## config.mk

```make
export PLATFORM = ihp-sg13g2
export DESIGN_NAME = viterbi_ber_sequencer
export DESIGN_NICKNAME = d
export VERILOG_FILES = /design/src/rtl/viterbi_ber_sequencer.sv
export SDC_FILE = /design/constraint.sdc
export NUM_CORES = 1
export LEC_CHECK = 0
export BUFFER_PORTS_ARGS = -buffer_cell sg13g2_buf_4
export CORE_AREA = 20 20 220 183
export DETAILED_ROUTE_END_ITERATION = 10
export DIE_AREA = 0 0 240 203
export GPL_TIMING_DRIVEN = 0
export HOLD_SLACK_MARGIN = 0.05
export PLACE_DENSITY = 0.74
export SLEW_MARGIN = 20
export SYNTH_ARGS = -nofsm -noshare
export SYNTH_HDL_FRONTEND = slang
export SYNTH_SLANG_ARGS = --single-unit
```

## constraint.sdc

```tcl
create_clock -name clk -period 1.9 [get_ports clk]
set_clock_uncertainty 0.05 [all_clocks]
set_input_delay 0.095 -clock clk [delete_from_list [all_inputs] [get_ports clk]]
set_output_delay 0.095 -clock clk [all_outputs]
set_load 0.03 [all_outputs]
```

## src/rtl/viterbi_ber_sequencer.sv

```systemverilog
`default_nettype none
// ============================================================================
// Module      : viterbi_ber_sequencer
// Description : Test-frame controller for an encoder -> channel -> Viterbi
//               chain. Emits an LFSR payload plus zero tail and schedules burst
//               error masks. Counts decoded payload bit errors against a
//               latency-aligned reference copy of the payload.
// Revision    : 1.0 - initial release
// ============================================================================
module viterbi_ber_sequencer #(
  parameter int FRAME_LEN = 256,
  parameter int TAIL_LEN  = 8,
  parameter int DEC_LAT   = 70,
  parameter int N         = 5,
  parameter int BURST_LEN = 4
) (
  input  logic        clk,
  input  logic        rst,
  input  logic        start_i,
  input  logic        inj_en_i,
  input  logic [15:0] seed_i,
  input  logic        dec_bit_i,
  output logic        enc_bit_o,
  output logic        enc_en_o,
  output logic [1:0]  err_mask_o,
  output logic        busy_o,
  output logic        done_o,
  output logic [15:0] bit_err_ct_o,
  output logic [15:0] inj_ct_o,
  output logic        frame_pass_o
);

  localparam logic [2:0] c_IDLE  = 3'd0;
  localparam logic [2:0] c_RUN   = 3'd1;
  localparam logic [2:0] c_TAIL  = 3'd2;
  localparam logic [2:0] c_DRAIN = 3'd3;
  localparam logic [2:0] c_DONE  = 3'd4;

  logic [2:0]         r_state;
  logic [2:0]         w_nstate;
  logic [15:0]        r_cnt;
  logic [15:0]        r_lfsr;
  logic [15:0]        w_lfsr_nxt;
  logic [15:0]        w_seed;
  logic               w_start;
  logic               r_inj_en;
  logic               w_inj_act;
  logic               w_trig;
  logic [3:0]         r_burst;
  logic [3:0]         w_burst_eff;
  logic [3:0]         w_burst_nxt;
  logic [1:0]         w_mask_nxt;
  logic               r_enc_bit;
  logic               r_enc_en;
  logic [1:0]         r_err_mask;
  logic               r_busy;
  logic               r_done;
  logic               r_pass;
  logic [15:0]        r_bit_err_ct;
  logic [15:0]        r_inj_ct;
  logic [15:0]        w_bit_err_nxt;
  logic [15:0]        w_inj_nxt;
  logic               w_cmp_err;
  logic [DEC_LAT-1:0] r_dl_flag;
  logic [DEC_LAT-1:0] r_dl_bit;

  assign w_start = (r_state == c_IDLE) && start_i;
  // An all-zero seed would lock the LFSR, so it maps to the default seed.
  assign w_seed  = (seed_i == 16'h0000) ? 16'hACE1 : seed_i;

  // Phase sequencing: each phase ends when its cycle counter hits length-1.
  always_comb begin
    w_nstate = r_state;
    case (r_state)
      c_IDLE:  if (start_i) w_nstate = c_RUN;
      c_RUN:   if (r_cnt == 16'(FRAME_LEN - 1)) w_nstate = c_TAIL;
      c_TAIL:  if (r_cnt == 16'(TAIL_LEN - 1)) w_nstate = c_DRAIN;
      c_DRAIN: if (r_cnt == 16'(DEC_LAT - 1)) w_nstate = c_DONE;
      c_DONE:  w_nstate = c_IDLE;
      default: w_nstate = c_IDLE;
    endcase
  end

  // LFSR value for the upcoming cycle: loaded at start, shifted per RUN/TAIL cycle.
  always_comb begin
    w_lfsr_nxt = r_lfsr;
    if (w_start) begin
      w_lfsr_nxt = w_seed;
    end else if (r_state == c_RUN || r_state == c_TAIL) begin
      w_lfsr_nxt = {r_lfsr[0] ^ r_lfsr[2] ^ r_lfsr[3] ^ r_lfsr[5], r_lfsr[15:1]};
    end
  end

  // Burst scheduling is judged on the LFSR value of the cycle being masked,
  // so the triggering cycle itself is the first masked cycle of the burst.
  assign w_inj_act = (w_start ? inj_en_i : r_inj_en) &&
                     (w_nstate == c_RUN || w_nstate == c_TAIL);
  assign w_trig    = &w_lfsr_nxt[N+1:2];

  // Burst counter and mask for the upcoming cycle; leaving TAIL truncates a burst.
  always_comb begin
    w_burst_eff = r_burst;
    w_burst_nxt = 4'd0;
    w_mask_nxt  = 2'b00;
    if (r_burst == 4'd0 && w_trig) w_burst_eff = 4'(BURST_LEN);
    if (w_inj_act && w_burst_eff != 4'd0) begin
      w_mask_nxt  = w_lfsr_nxt[15:14];
      w_burst_nxt = w_burst_eff - 4'd1;
    end
  end

  assign w_cmp_err = r_dl_flag[DEC_LAT-1] && (dec_bit_i != r_dl_bit[DEC_LAT-1]);

  // Saturating frame counters; start clears them, the first masked cycle may coincide.
  always_comb begin
    w_bit_err_nxt = r_bit_err_ct;
    w_inj_nxt     = r_inj_ct;
    if (w_start) begin
      w_bit_err_nxt = 16'h0000;
      w_inj_nxt     = (w_mask_nxt != 2'b00) ? 16'h0001 : 16'h0000;
    end else begin
      if (w_cmp_err && r_bit_err_ct != 16'hFFFF) w_bit_err_nxt = r_bit_err_ct + 16'h0001;
      if (w_mask_nxt != 2'b00 && r_inj_ct != 16'hFFFF) w_inj_nxt = r_inj_ct + 16'h0001;
    end
  end

  // Main state, LFSR, registered outputs and counters.
  always_ff @(posedge clk) begin
    if (rst) begin
      r_state      <= c_IDLE;
      r_cnt        <= 16'h0000;
      r_lfsr       <= 16'hACE1;
      r_inj_en     <= 1'b0;
      r_burst      <= 4'd0;
      r_enc_bit    <= 1'b0;
      r_enc_en     <= 1'b0;
      r_err_mask   <= 2'b00;
      r_busy       <= 1'b0;
      r_done       <= 1'b0;
      r_pass       <= 1'b0;
      r_bit_err_ct <= 16'h0000;
      r_inj_ct     <= 16'h0000;
    end else begin
      r_state      <= w_nstate;
      r_cnt        <= (w_nstate != r_state || r_state == c_IDLE) ? 16'h0000 : r_cnt + 16'h0001;
      r_lfsr       <= w_lfsr_nxt;
      if (w_start) r_inj_en <= inj_en_i;
      r_burst      <= w_burst_nxt;
      r_enc_en     <= (w_nstate == c_RUN) || (w_nstate == c_TAIL);
      r_enc_bit    <= (w_nstate == c_RUN) && w_lfsr_nxt[0];
      r_err_mask   <= w_mask_nxt;
      r_busy       <= (w_nstate != c_IDLE);
      r_done       <= (w_nstate == c_DONE);
      r_bit_err_ct <= w_bit_err_nxt;
      r_inj_ct     <= w_inj_nxt;
      if (w_start) begin
        r_pass <= 1'b0;
      end else if (w_nstate == c_DONE) begin
        r_pass <= (w_bit_err_nxt == 16'h0000);
      end
    end
  end

  // Reference delay line: {payload flag, bit} as driven to the encoder each cycle.
  always_ff @(posedge clk) begin
    if (rst) begin
      r_dl_flag <= '0;
      r_dl_bit  <= '0;
    end else begin
      r_dl_flag <= DEC_LAT'({r_dl_flag, (r_state == c_RUN)});
      r_dl_bit  <= DEC_LAT'({r_dl_bit, r_enc_bit});
    end
  end

  assign enc_bit_o    = r_enc_bit;
  assign enc_en_o     = r_enc_en;
  assign err_mask_o   = r_err_mask;
  assign busy_o       = r_busy;
  assign done_o       = r_done;
  assign bit_err_ct_o = r_bit_err_ct;
  assign inj_ct_o     = r_inj_ct;
  assign frame_pass_o = r_pass;

endmodule
`default_nettype wire

```

==> results.md, run 1 <==
Run status
- **status** finished, final reports clean

Pwr
- **Max rail drop VDD** 7560 uV
- **reported leakage power** 845 nW
- **cell area power density** 504 nW/um^2
- **Total Power** 10.2 mW

Yosys
- **dominant cell type by area after synthesis** sg13g2_dfrbpq_1
- **number of library cell types mapped by synthesis** 33
- **most numerous cell types in the synthesized netlist** sg13g2_dfrbpq_1, sg13g2_nor2b_1, sg13g2_nor2_1
- **primary flip-flop cell chosen by synthesis mapping** sg13g2_dfrbpq_1
- **Syn. warnings** 1
- **area share of the largest cell type after synthesis** 67.7%
- **Mapped Area** 15800 um^2
- **Mean Syn Cell Area** 21.0 um^2
- **share of the yosys chip area belonging to registers** 67.7%
- **flop and latch count out of synthesis** 218
- **cell with the most instances after synthesis** sg13g2_dfrbpq_1
- **Gate Count Post-Synth** 751
- **most area-consuming cells after synthesis** sg13g2_dfrbpq_1, sg13g2_nor2b_1, sg13g2_nor2_1, sg13g2_a21oi_1, sg13g2_nand3_1

Drt
- **Wirelength per Cell** 21.3 um
- **routed wire length** 23800 um
- **number of vias per cell after detailed routing** 5.10
- **via count of the routed design** 5701
- **DRC violation count after routing** 0
- **count of nets left with antenna violations after detail routing** 0
- **initial drt markers** 297
- **iteration count of the initial detailed-routing pass** 4

Die
- **Core Box Area** 31700 um^2
- **floorplan die height** 203 um
- **num ports** 60
- **number of core rows** 42
- **starting utilization of the core area** 49.8%
- **die area** 48700 um^2
- **n_taps** 0
- **die span in x** 240 um

Clock network
- **Clock Pin Slew Worst Setup and Hold Paths** 0.03 ns
- **TritonCTS Sinks** 218
- **clock buffer depth** 3
- **clock buffers created by TritonCTS** 33
- **Clock Tree Root** sg13g2_buf_8
- **later-pin clock latency in the skew report** 0.29 ns
- **number of H-tree levels** 2
- **CTS tree** done

Timing
- **Final Hold Vio Count** 0
- **pins over their fanout limit** 0
- **relative slew slack** 86.7%
- **number of max-slew violations in the final report** 0
- **final worst path period need** 1.80 ns
- **transition time at the pin with the least slew margin** 0.333 ns
- **maximum frequency from static timing analysis** 554 MHz
- **count of endpoints failing setup in the final report** 0
- **fin crit share** 95.0%
- **min setup slack post-route** 0.0954 ns
- **Fin Setup TNS** 0 ns
- **worst slack on hold paths** 0.0916 ns

Run
- **number of max-capacitance violations reported** 0

Worst setup path
- **element type at the critical path end** register
- **nature of the critical path startpoint** register
- **critical register-to-register path startpoint** r_state[0]
- **maximum net fanout on the critical path** 8
- **endpoint arrival time on the critical path** 1.93 ns
- **launch point of the worst path** r_state[0]
- **slowest cell delay on critical path** 0.20 ns
- **cell-by-cell listing of the critical path** buf_8, a21o_2, or2_2, a221oi_1, nand4_1, buf_4, a221oi_1, buf_4, buf_8, nand3_1, mux2_1
- **family with the most delay on the worst path** compound AO/OA/AOI/OAI gates
- **CP max stage cell** sg13g2_dfrbpq_2
- **critical path type** register to register
- **Req. time, crit path** 2.02 ns
- **Buf/Inv on CP** 4

Hold path
- **hold crit path type** input port to register
- **startpoint of the most critical hold path** start_i

Global routing
- **antenna violations before repair** 0
- **first-pass GRT wire length** 38200 um
- **total congestion overflow after global routing** 0
- **aggregate global-route resource usage** 6.43%
- **vias in the first global route** 6023
- **pin count of the biggest net entering global routing** 9

Final layout
- **number of inserted diodes** 0
- **Final #Nets** 1139
- **Core Util, Final** 63.9%
- **share of post-route cells with drive strength above 1** 11.2%
- **Layout area overhead** 28.5%

Place
- **GP Congestion** 0.487
- **worst slack, placed** -0.270 ns
- **post-detailed-placement half-perimeter wirelength** 17600 um
- **quantity of I/O buffers inserted on ports** 58

path summary, 6_finish.rpt:
kind | to | slack [ns] | depth (start not counted)
worst max-delay path | inj_ct_o[5] | 0.1 | 11
worst min-delay path | r_state[0] | 0.09 | 4
worst max register to register | inj_ct_o[5] | 0.1 | 11
worst min register to register | r_dl_flag[48] | 0.20 | 1
power by group:
part           switching [mW]  internal [mW]
logic                   0.193          0.114
registers              0.0175           6.25
clock network            1.24           2.40
cell usage in the layout (no fill, tap or decap), types with 2 or more instances in the layout:
cell type | Yosys | layout
sg13g2_buf_1 | 34 | 66
sg13g2_o21ai_1 | 19 | 19
sg13g2_tiehi | 1 | 218
sg13g2_nand2_1 | 32 | 30
sg13g2_mux2_1 | 4 | 4
sg13g2_nand4_1 | 13 | 13
sg13g2_buf_8 | 3 | 10
sg13g2_nand2b_1 | 10 | 10
sg13g2_nand3_1 | 29 | 29
sg13g2_a221oi_1 | 10 | 10
sg13g2_nand3b_1 | 3 | 3
sg13g2_dlygate4sd3_1 | 0 | 15
sg13g2_and2_1 | 18 | 18
sg13g2_dfrbpq_1 | 218 | 215
sg13g2_nor4_1 | 11 | 9
sg13g2_nor2b_1 | 143 | 143
sg13g2_and3_1 | 6 | 6
sg13g2_a22oi_1 | 8 | 8
sg13g2_xor2_1 | 16 | 16
sg13g2_nor4_2 | 3 | 5
sg13g2_dfrbpq_2 | 0 | 3
sg13g2_buf_16 | 0 | 29
sg13g2_inv_1 | 22 | 22
sg13g2_a21o_1 | 13 | 13
sg13g2_nand2_2 | 0 | 2
sg13g2_nor2_1 | 50 | 50
sg13g2_or2_1 | 4 | 3
sg13g2_xnor2_1 | 16 | 16
sg13g2_nor3_1 | 15 | 15
sg13g2_and4_1 | 7 | 7
sg13g2_a21oi_1 | 33 | 32
sg13g2_buf_2 | 4 | 12
sg13g2_buf_4 | 2 | 60
repair_timing:
action | CTS | global route
endpoints found under the hold margin | 14 | 0
hold buffers | 15 | 0
setup buffers | 9 | 4
gates resized for setup | 7 | 14
endpoints found under the setup margin | 15 | 21
pin swaps | 3 | 9
worst register-to-register path, stage by stage, from the launching register on:
cell and delay [ns]:
sg13g2_dfrbpq_2 0.20, sg13g2_buf_8 0.08, sg13g2_a21o_2 0.15, sg13g2_or2_2 0.16, sg13g2_a221oi_1 0.17, sg13g2_nand4_1 0.15
sg13g2_buf_4 0.12, sg13g2_a221oi_1 0.17, sg13g2_buf_4 0.14, sg13g2_buf_8 0.08, sg13g2_nand3_1 0.08, sg13g2_mux2_1 0.15
cell families after synthesis:
logic type / synth area share, %
AND/OR/NAND/NOR: 20.1
flip-flops: 67.7
AO/OA/AOI/OAI: 5.60
buffers and inverters: 3.19
XOR/XNOR: 2.94
multiplexers: 0.460
other: 0.0460
registers in the layout, summed over array words and instances (netlist names):
signal        cells
enc_en_o          1
enc_bit_o         1
r_lfsr           16
r_dl_bit         70
r_cnt            16
r_burst           4
r_inj_en          1
frame_pass_o      1
r_state           3
busy_o            1
r_dl_flag        70
bit_err_ct_o     16
inj_ct_o         16
err_mask_o        2
per-layer routing:
metal | wire (um) | track usage (%)
Metal2 | 13400 | 16.5
Metal3 | 9910 | 9.93
Metal4 | 481 | 0
Metal5 | 0 | 0
stage by stage:
stage / cell area [um^2] / cells
after floorplan: 17300 / 968
after global placement: 18200 / 1026
after detailed placement: 18400 / 1056
after CTS: 20200 / 1114
after global routing: 20300 / 1117
final: 20300 / 1117
final cells by class:
cell class                 instances  area [um^2]
timing repair buffer             116         1450
sequential                       218        10700
buffer                            42          370
tie                              218         1580
fill                            1502        11400
clock buffer                      34         1430
multi-input combinational        467         4620
inverter                          22          120
(Power assumes the default switching activity.)
==> inputs of run 2 (changes only) <==
CORE_AREA = 20 20 259 214   (was 20 20 220 183)
DIE_AREA = 0 0 279 234   (was 0 0 240 203)
PLACE_DENSITY = 0.55   (was 0.74)
==> results.md, run 2 (synthesized netlist as in run 1, its figures left out) <==
Final layout
- **leading cell type in the layout, fill and taps excluded** sg13g2_tiehi
- **largest registers ranked by flip-flop count** r_dl_bit: 70 flops, r_dl_flag: 70 flops
- **Core Util, Final** 45.1%, -19 points
- **Layout area overhead** 28.9%
- **Final #Nets** 1147, +0.70%
- **number of inserted diodes** 0, unchanged
- **highest-count cells in the layout ignoring fill and taps** sg13g2_tiehi, sg13g2_dfrbpq_1, sg13g2_nor2b_1
- **share of post-route cells with drive strength above 1** 11.3%, +0.098 points
- **Post-Layout Cell Count** 1125, +0.72%

Timing
- **number of max-slew violations in the final report** 0, unchanged
- **maximum frequency from static timing analysis** 549 MHz, -0.93%
- **Final Hold Vio Count** 0, unchanged
- **final worst path period need** 1.82 ns, +0.0170 ns
- **fin crit share** 95.9%, +0.89 points
- **relative slew slack** 85.2%, -1.5 points
- **min setup slack post-route** 0.0784 ns, -0.0170 ns
- **count of endpoints failing setup in the final report** 0, unchanged
- **pins over their fanout limit** 0, unchanged
- **transition time at the pin with the least slew margin** 0.372 ns, +0.0387 ns
- **RSZ-0062 raised after global routing** false

Global routing
- **pin count of the biggest net entering global routing** 9, unchanged
- **vias in the first global route** 5973, -0.83%
- **first-pass GRT wire length** 38800 um, +1.5%
- **total congestion overflow after global routing** 0, unchanged
- **aggregate global-route resource usage** 5.01%, -1.4 points
- **antenna violations before repair** 0, unchanged

Place
- **GP Congestion** 0.467, -4.2%
- **worst slack, placed** -0.317 ns, -0.0467 ns
- **number of instances in the placed design** 1056, unchanged
- **post-detailed-placement half-perimeter wirelength** 17700 um, +0.45%
- **quantity of I/O buffers inserted on ports** 58, unchanged

Worst setup path
- **maximum net fanout on the critical path** 8, unchanged
- **nature of the critical path startpoint** register
- **endpoint arrival time on the critical path** 1.96 ns, +0.03 ns
- **critical path type** register to register
- **FF-to-FF setup slack** 0.08 ns, -0.02 ns
- **Req. time, crit path** 2.03 ns, about the same
- **element type at the critical path end** register

Drt
- **count of nets left with antenna violations after detail routing** 0, unchanged
- **routed wire length** 24100 um, +1.5%
- **DRC violation count after routing** 0, unchanged
- **iteration count of the initial detailed-routing pass** 6, +2
- **initial drt markers** 189, -36%
- **Wirelength per Cell** 21.5 um, +0.78%
- **number of vias per cell after detailed routing** 4.99, -2.3%
- **via count of the routed design** 5612, -1.6%

Pwr
- **cell area power density** 504 nW/um^2, about the same
- **reported leakage power** 1670 nW, +98%
- **Max rail drop VDD** 10500 uV, +39%

Hold path
- **hold crit path type** input port to register

Die
- **n_taps** 0, unchanged
- **starting utilization of the core area** 35.0%, -15 points
- **floorplan die height** 234 um, +15%
- **num ports** 60, unchanged
- **number of core rows** 50, +19%
- **die span in x** 279 um, +16%
- **Core Box Area** 45100 um^2, +42%
- **die area** 65300 um^2, +34%

Clock network
- **TritonCTS Sinks** 218, unchanged
- **clock buffer depth** 3, unchanged
- **clock buffers created by TritonCTS** 33, unchanged
- **number of H-tree levels** 2, unchanged
- **Clock Tree Root** sg13g2_buf_8
- **later-pin clock latency in the skew report** 0.30 ns, about the same
- **CTS tree** done
- **Clock Pin Slew Worst Setup and Hold Paths** 0.03 ns, about the same

Run status
- **status** finished, final reports clean

Run
- **number of max-capacitance violations reported** 0, unchanged

==> run 2: cell types whose count changed in the layout (fill, tap and decap cells not counted) <==
cell	change
sg13g2_or2_1	+1
sg13g2_nor2b_2	+1
sg13g2_dlygate4sd3_1	+1
sg13g2_nor4_1	+2
sg13g2_buf_2	+1
sg13g2_buf_4	+3
sg13g2_nor4_2	-2
sg13g2_or2_2	-1
sg13g2_buf_1	+3
sg13g2_nor2b_1	-1
==> run 2: report_power, final <==
| part | switching, mW | total, mW | internal [mW] |
|---|---|---|---|
| registers | 0.0185 | 6.27 | 6.25 |
| logic | 0.193 | 0.314 | 0.120 |
| clock network | 1.27 | 3.67 | 2.40 |
| total | 1.48 | 10.3 | 8.77 |
==> run 2: path summary, 6_finish.rpt <==
path	cells after the start	start	endpoint
hold reg to reg	1	r_dl_bit[26]	r_dl_bit[27]
setup / recovery	12	r_state[0]	inj_ct_o[5]
setup reg to reg	12	r_state[0]	inj_ct_o[5]
hold / removal	4	start_i	r_state[0]
==> run 2: layer usage <==
| metal | part of all wire, % | up-vias | GRT usage (%) | routed length (um) |
|---|---|---|---|---|
| Metal2 | 55 | 2347 | 12.3 | 13300 |
| Metal3 | 44 | 57 | 8.19 | 10600 |
| Metal4 | 1.1 | 0 | 0 | 265 |
| Metal1 | - | 3208 | - | - |
| Metal5 | 0 | - | 0 | 0 |
==> run 2: layout make-up <==
class	count	area, um^2
clock buffers	34	1430
multi-input cells	467	4600
flip-flops and latches	218	10700
inverters	22	120
fillers	2588	24800
repair buffers	123	1530
plain buffers	43	385
tie cells	218	1580
==> run 2: per-stage QoR <==
stage | cell area, um^2 | hold WS, ns | total power [mW] | TNS, ns
after floorplan | 17300 | 0.187 | 6.49 | 0
after global placement | 18200 | 0.197 | 6.58 | -0.566
after detailed placement | 18400 | 0.198 | 6.59 | -3.77
after CTS | 20200 | 0.0592 | 10.3 | 0
after global routing | 20300 | 0.0553 | 10.5 | 0
final | 20300 | 0.0835 | 10.3 | 0
==> run 2: worst max-delay path: stages (launching register included) <==
cell and delay, ns:
sg13g2_dfrbpq_2 0.20, sg13g2_buf_8 0.08, sg13g2_a21o_2 0.14, sg13g2_or2_1 0.10, sg13g2_buf_4 0.09, sg13g2_a221oi_1 0.16, sg13g2_nand4_1 0.13, sg13g2_buf_4 0.12
sg13g2_a221oi_1 0.19, sg13g2_buf_4 0.15, sg13g2_buf_8 0.08, sg13g2_nand3_1 0.08, sg13g2_mux2_1 0.14
==> run 2: what timing repair did <==
| item | CTS | global route |
|---|---|---|
| endpoints found under the hold margin | 16 | 0 |
| hold buffers | 16 | 0 |
| resized for setup | 9 | 14 |
| setup buffers | 12 | 7 |
| pin swaps | 3 | 12 |
| setup endpoints to repair | 29 | 38 |
==> inputs of run 3 (changes only) <==
CAP_MARGIN = 25   (was default)
CORE_AREA = 20 20 172 325   (was 20 20 259 214)
DIE_AREA = 0 0 192 345   (was 0 0 279 234)
==> results.md, run 3 (synthesized netlist as in run 1, its figures left out) <==
Worst setup path
- **CP max stage cell** sg13g2_dfrbpq_2
- **endpoint arrival time on the critical path** 1.98 ns, +0.02 ns
- **slowest cell delay on critical path** 0.19 ns, about the same
- **critical path's most frequent cell** sg13g2_buf_8
- **Req. time, crit path** 1.98 ns, -0.05 ns
- **element type at the critical path end** register
- **cell-by-cell listing of the critical path** buf_8, buf_8, a21o_2, or2_1, a221oi_1, nand4_1, buf_4, buf_2, a221oi_1, buf_4, buf_8, nand3_1, mux2_1
- **critical path type** register to register
- **nature of the critical path startpoint** register
- **maximum net fanout on the critical path** 8, unchanged

Timing
- **transition time at the pin with the least slew margin** 0.400 ns, +0.0283 ns
- **maximum frequency from static timing analysis** 526 MHz, -4.2%
- **fin crit share** 100%, +4.2 points
- **RSZ-0062 raised after global routing** true
- **final worst path period need** 1.90 ns, +0.0806 ns
- **pins over their fanout limit** 0, unchanged
- **Final Hold Vio Count** 0, unchanged
- **number of max-slew violations in the final report** 0, unchanged
- **count of endpoints failing setup in the final report** 1, +1
- **min setup slack post-route** -0.00216 ns, -0.0806 ns
- **relative slew slack** 84.0%, -1.1 points
- **worst slack on hold paths** 0.139 ns, +0.0554 ns

Clock network
- **Clock Pin Slew Worst Setup and Hold Paths** 0.03 ns, about the same
- **later-pin clock latency in the skew report** 0.25 ns, -0.05 ns
- **clock buffers created by TritonCTS** 33, unchanged
- **clock buffer depth** 3, unchanged
- **number of H-tree levels** 2, unchanged
- **TritonCTS Sinks** 218, unchanged
- **Clock Tree Root** sg13g2_buf_16
- **CTS tree** done

Global routing
- **antenna violations before repair** 0, unchanged
- **Metal3 usage in global routing** 7.50%, -0.70 points
- **GR Metal2 Demand/Resource** 14.2%, +2.0 points
- **vias in the first global route** 6104, +2.2%
- **aggregate global-route resource usage** 5.25%, +0.23 points
- **first-pass GRT wire length** 40300 um, +3.9%
- **pin count of the biggest net entering global routing** 9, unchanged
- **Global Route Metal4 Usage** 0%, unchanged
- **total congestion overflow after global routing** 0, unchanged
- **busiest metal layer after global routing** Metal2

Pwr
- **proportion of total power due to net switching** 14.5%, +0.063 points
- **part of the power in the clock network** 37.2%, +1.4 points
- **internal power of the cells** 8.99 mW, +2.5%
- **Combinational Power Share** 3.2%, about the same
- **reported leakage power** 1660 nW, -0.64%
- **Net Switching** 1.53 mW, +3.1%
- **share of total power in sequential cells** 59.6%, -1.6 points
- **Max rail drop VDD** 12700 uV, +21%
- **cell area power density** 510 nW/um^2, +1.2%

Final layout
- **Final #Nets** 1152, +0.44%
- **share of post-route cells with drive strength above 1** 11.8%, +0.48 points
- **Post-Layout Cell Count** 1130, +0.44%
- **Layout area overhead** 30.7%
- **number of inserted diodes** 0, unchanged
- **largest registers ranked by flip-flop count** r_dl_bit: 70 flops, r_dl_flag: 70 flops
- **highest-count cells in the layout ignoring fill and taps** sg13g2_tiehi, sg13g2_dfrbpq_1, sg13g2_nor2b_1
- **leading cell type in the layout, fill and taps excluded** sg13g2_tiehi
- **Core Util, Final** 45.5%, +0.43 points

Drt
- **initial drt markers** 210, +11%
- **count of nets left with antenna violations after detail routing** 0, unchanged
- **number of vias per cell after detailed routing** 5.08, +1.8%
- **routed wire length** 25300 um, +4.7%
- **via count of the routed design** 5740, +2.3%
- **Wirelength per Cell** 22.4 um, +4.3%
- **DRC violation count after routing** 0, unchanged
- **iteration count of the initial detailed-routing pass** 7, +1

Run
- **number of max-capacitance violations reported** 0, unchanged

Die
- **num ports** 60, unchanged
- **number of core rows** 79, +58%
- **Core Box Area** 45300 um^2, +0.46%
- **die area** 66200 um^2, +1.5%
- **floorplan die height** 345 um, +47%
- **n_taps** 0, unchanged
- **die span in x** 192 um, -31%
- **starting utilization of the core area** 34.8%, -0.16 points

Hold path
- **hold crit path type** input port to register

Run status
- **violations in the final reports** setup timing
- **status** finished with violations

Place
- **GP Congestion** 0.481, +3.1%
- **number of instances in the placed design** 1056, unchanged
- **quantity of I/O buffers inserted on ports** 58, unchanged
- **post-detailed-placement half-perimeter wirelength** 18800 um, +6.3%

## run 3: changes by cell type in the layout (fill, tap and decap cells not counted)
cell / previous run / this run
sg13g2_nor3_1: 15 / 14
sg13g2_buf_2: 13 / 14
sg13g2_dlygate4sd3_1: 16 / 15
sg13g2_dfrbpq_1: 215 / 216
sg13g2_buf_16: 29 / 36
sg13g2_buf_4: 63 / 61
sg13g2_nor3_2: 0 / 1
sg13g2_dfrbpq_2: 3 / 2
## run 3: power by group through the flow
stage	clock network [mW]	registers [mW]	logic, mW
final	3.91	6.27	0.334
after global routing	4.15	6.27	0.375
after CTS	3.99	6.27	0.314
after detailed placement	0	6.32	0.272
after global placement	0	6.32	0.256
after floorplan	0	6.32	0.168
## run 3: worst max-delay path: cells and delay by family (launching register included)
kind	cells	cell delay (ns)
and+or+nand+nor	3	0.33
muxes	1	0.15
AOI/OAI and AO/OA	3	0.49
buffers and inverters	6	0.58
DFF	1	0.19
## run 3: through the flow
step	setup WS, ns	cell area (um^2)	setup TNS [ns]	total power [mW]
2_1_floorplan	0.236	17300	0	6.49
3_3_place_gp	-0.194	18200	-1.50	6.58
3_5_place_dp	-0.523	18400	-6.52	6.59
4_1_cts	0.00414	20400	0	10.6
5_1_grt	-0.112	20600	-0.724	10.8
6_report	-0.00216	20600	-0.00216	10.5
## run 3: cell type report
type / count / area, um^2
Buffer: 42 / 385
Clock buffer: 34 / 1540
Fill cell: 2658 / 24700
Inverter: 22 / 120
Multi-Input combinational cell: 467 / 4610
Sequential cell: 218 / 10700
Tie cell: 218 / 1580
Timing Repair Buffer: 129 / 1700
## run 3: worst paths after layout
check	start	endpoint	slack (ns)	cells past startpoint
min reg2reg	r_dl_flag[48]	r_dl_flag[49]	0.21	1
min	start_i	enc_bit_o	0.14	4
max	r_state[1]	inj_ct_o[5]	-0.002	13
max reg2reg	r_state[1]	inj_ct_o[5]	-0.002	13
## run 3: repair_timing
item / 4_1_cts / 5_1_grt
setup endpoints to repair: 29 / 32
hold buffers: 15 / 0
pin swaps: 14 / 22
resized for setup: 20 / 17
endpoints found under the hold margin: 15 / 0
setup buffers: 19 / 7
## run 3: metal layers
metal	up-vias	share of wire (%)	routed length, um
Metal1	3227	-	-
Metal2	2410	58	14600
Metal3	99	40	10100
Metal4	4	2.3	569
Metal5	-	0.028	7
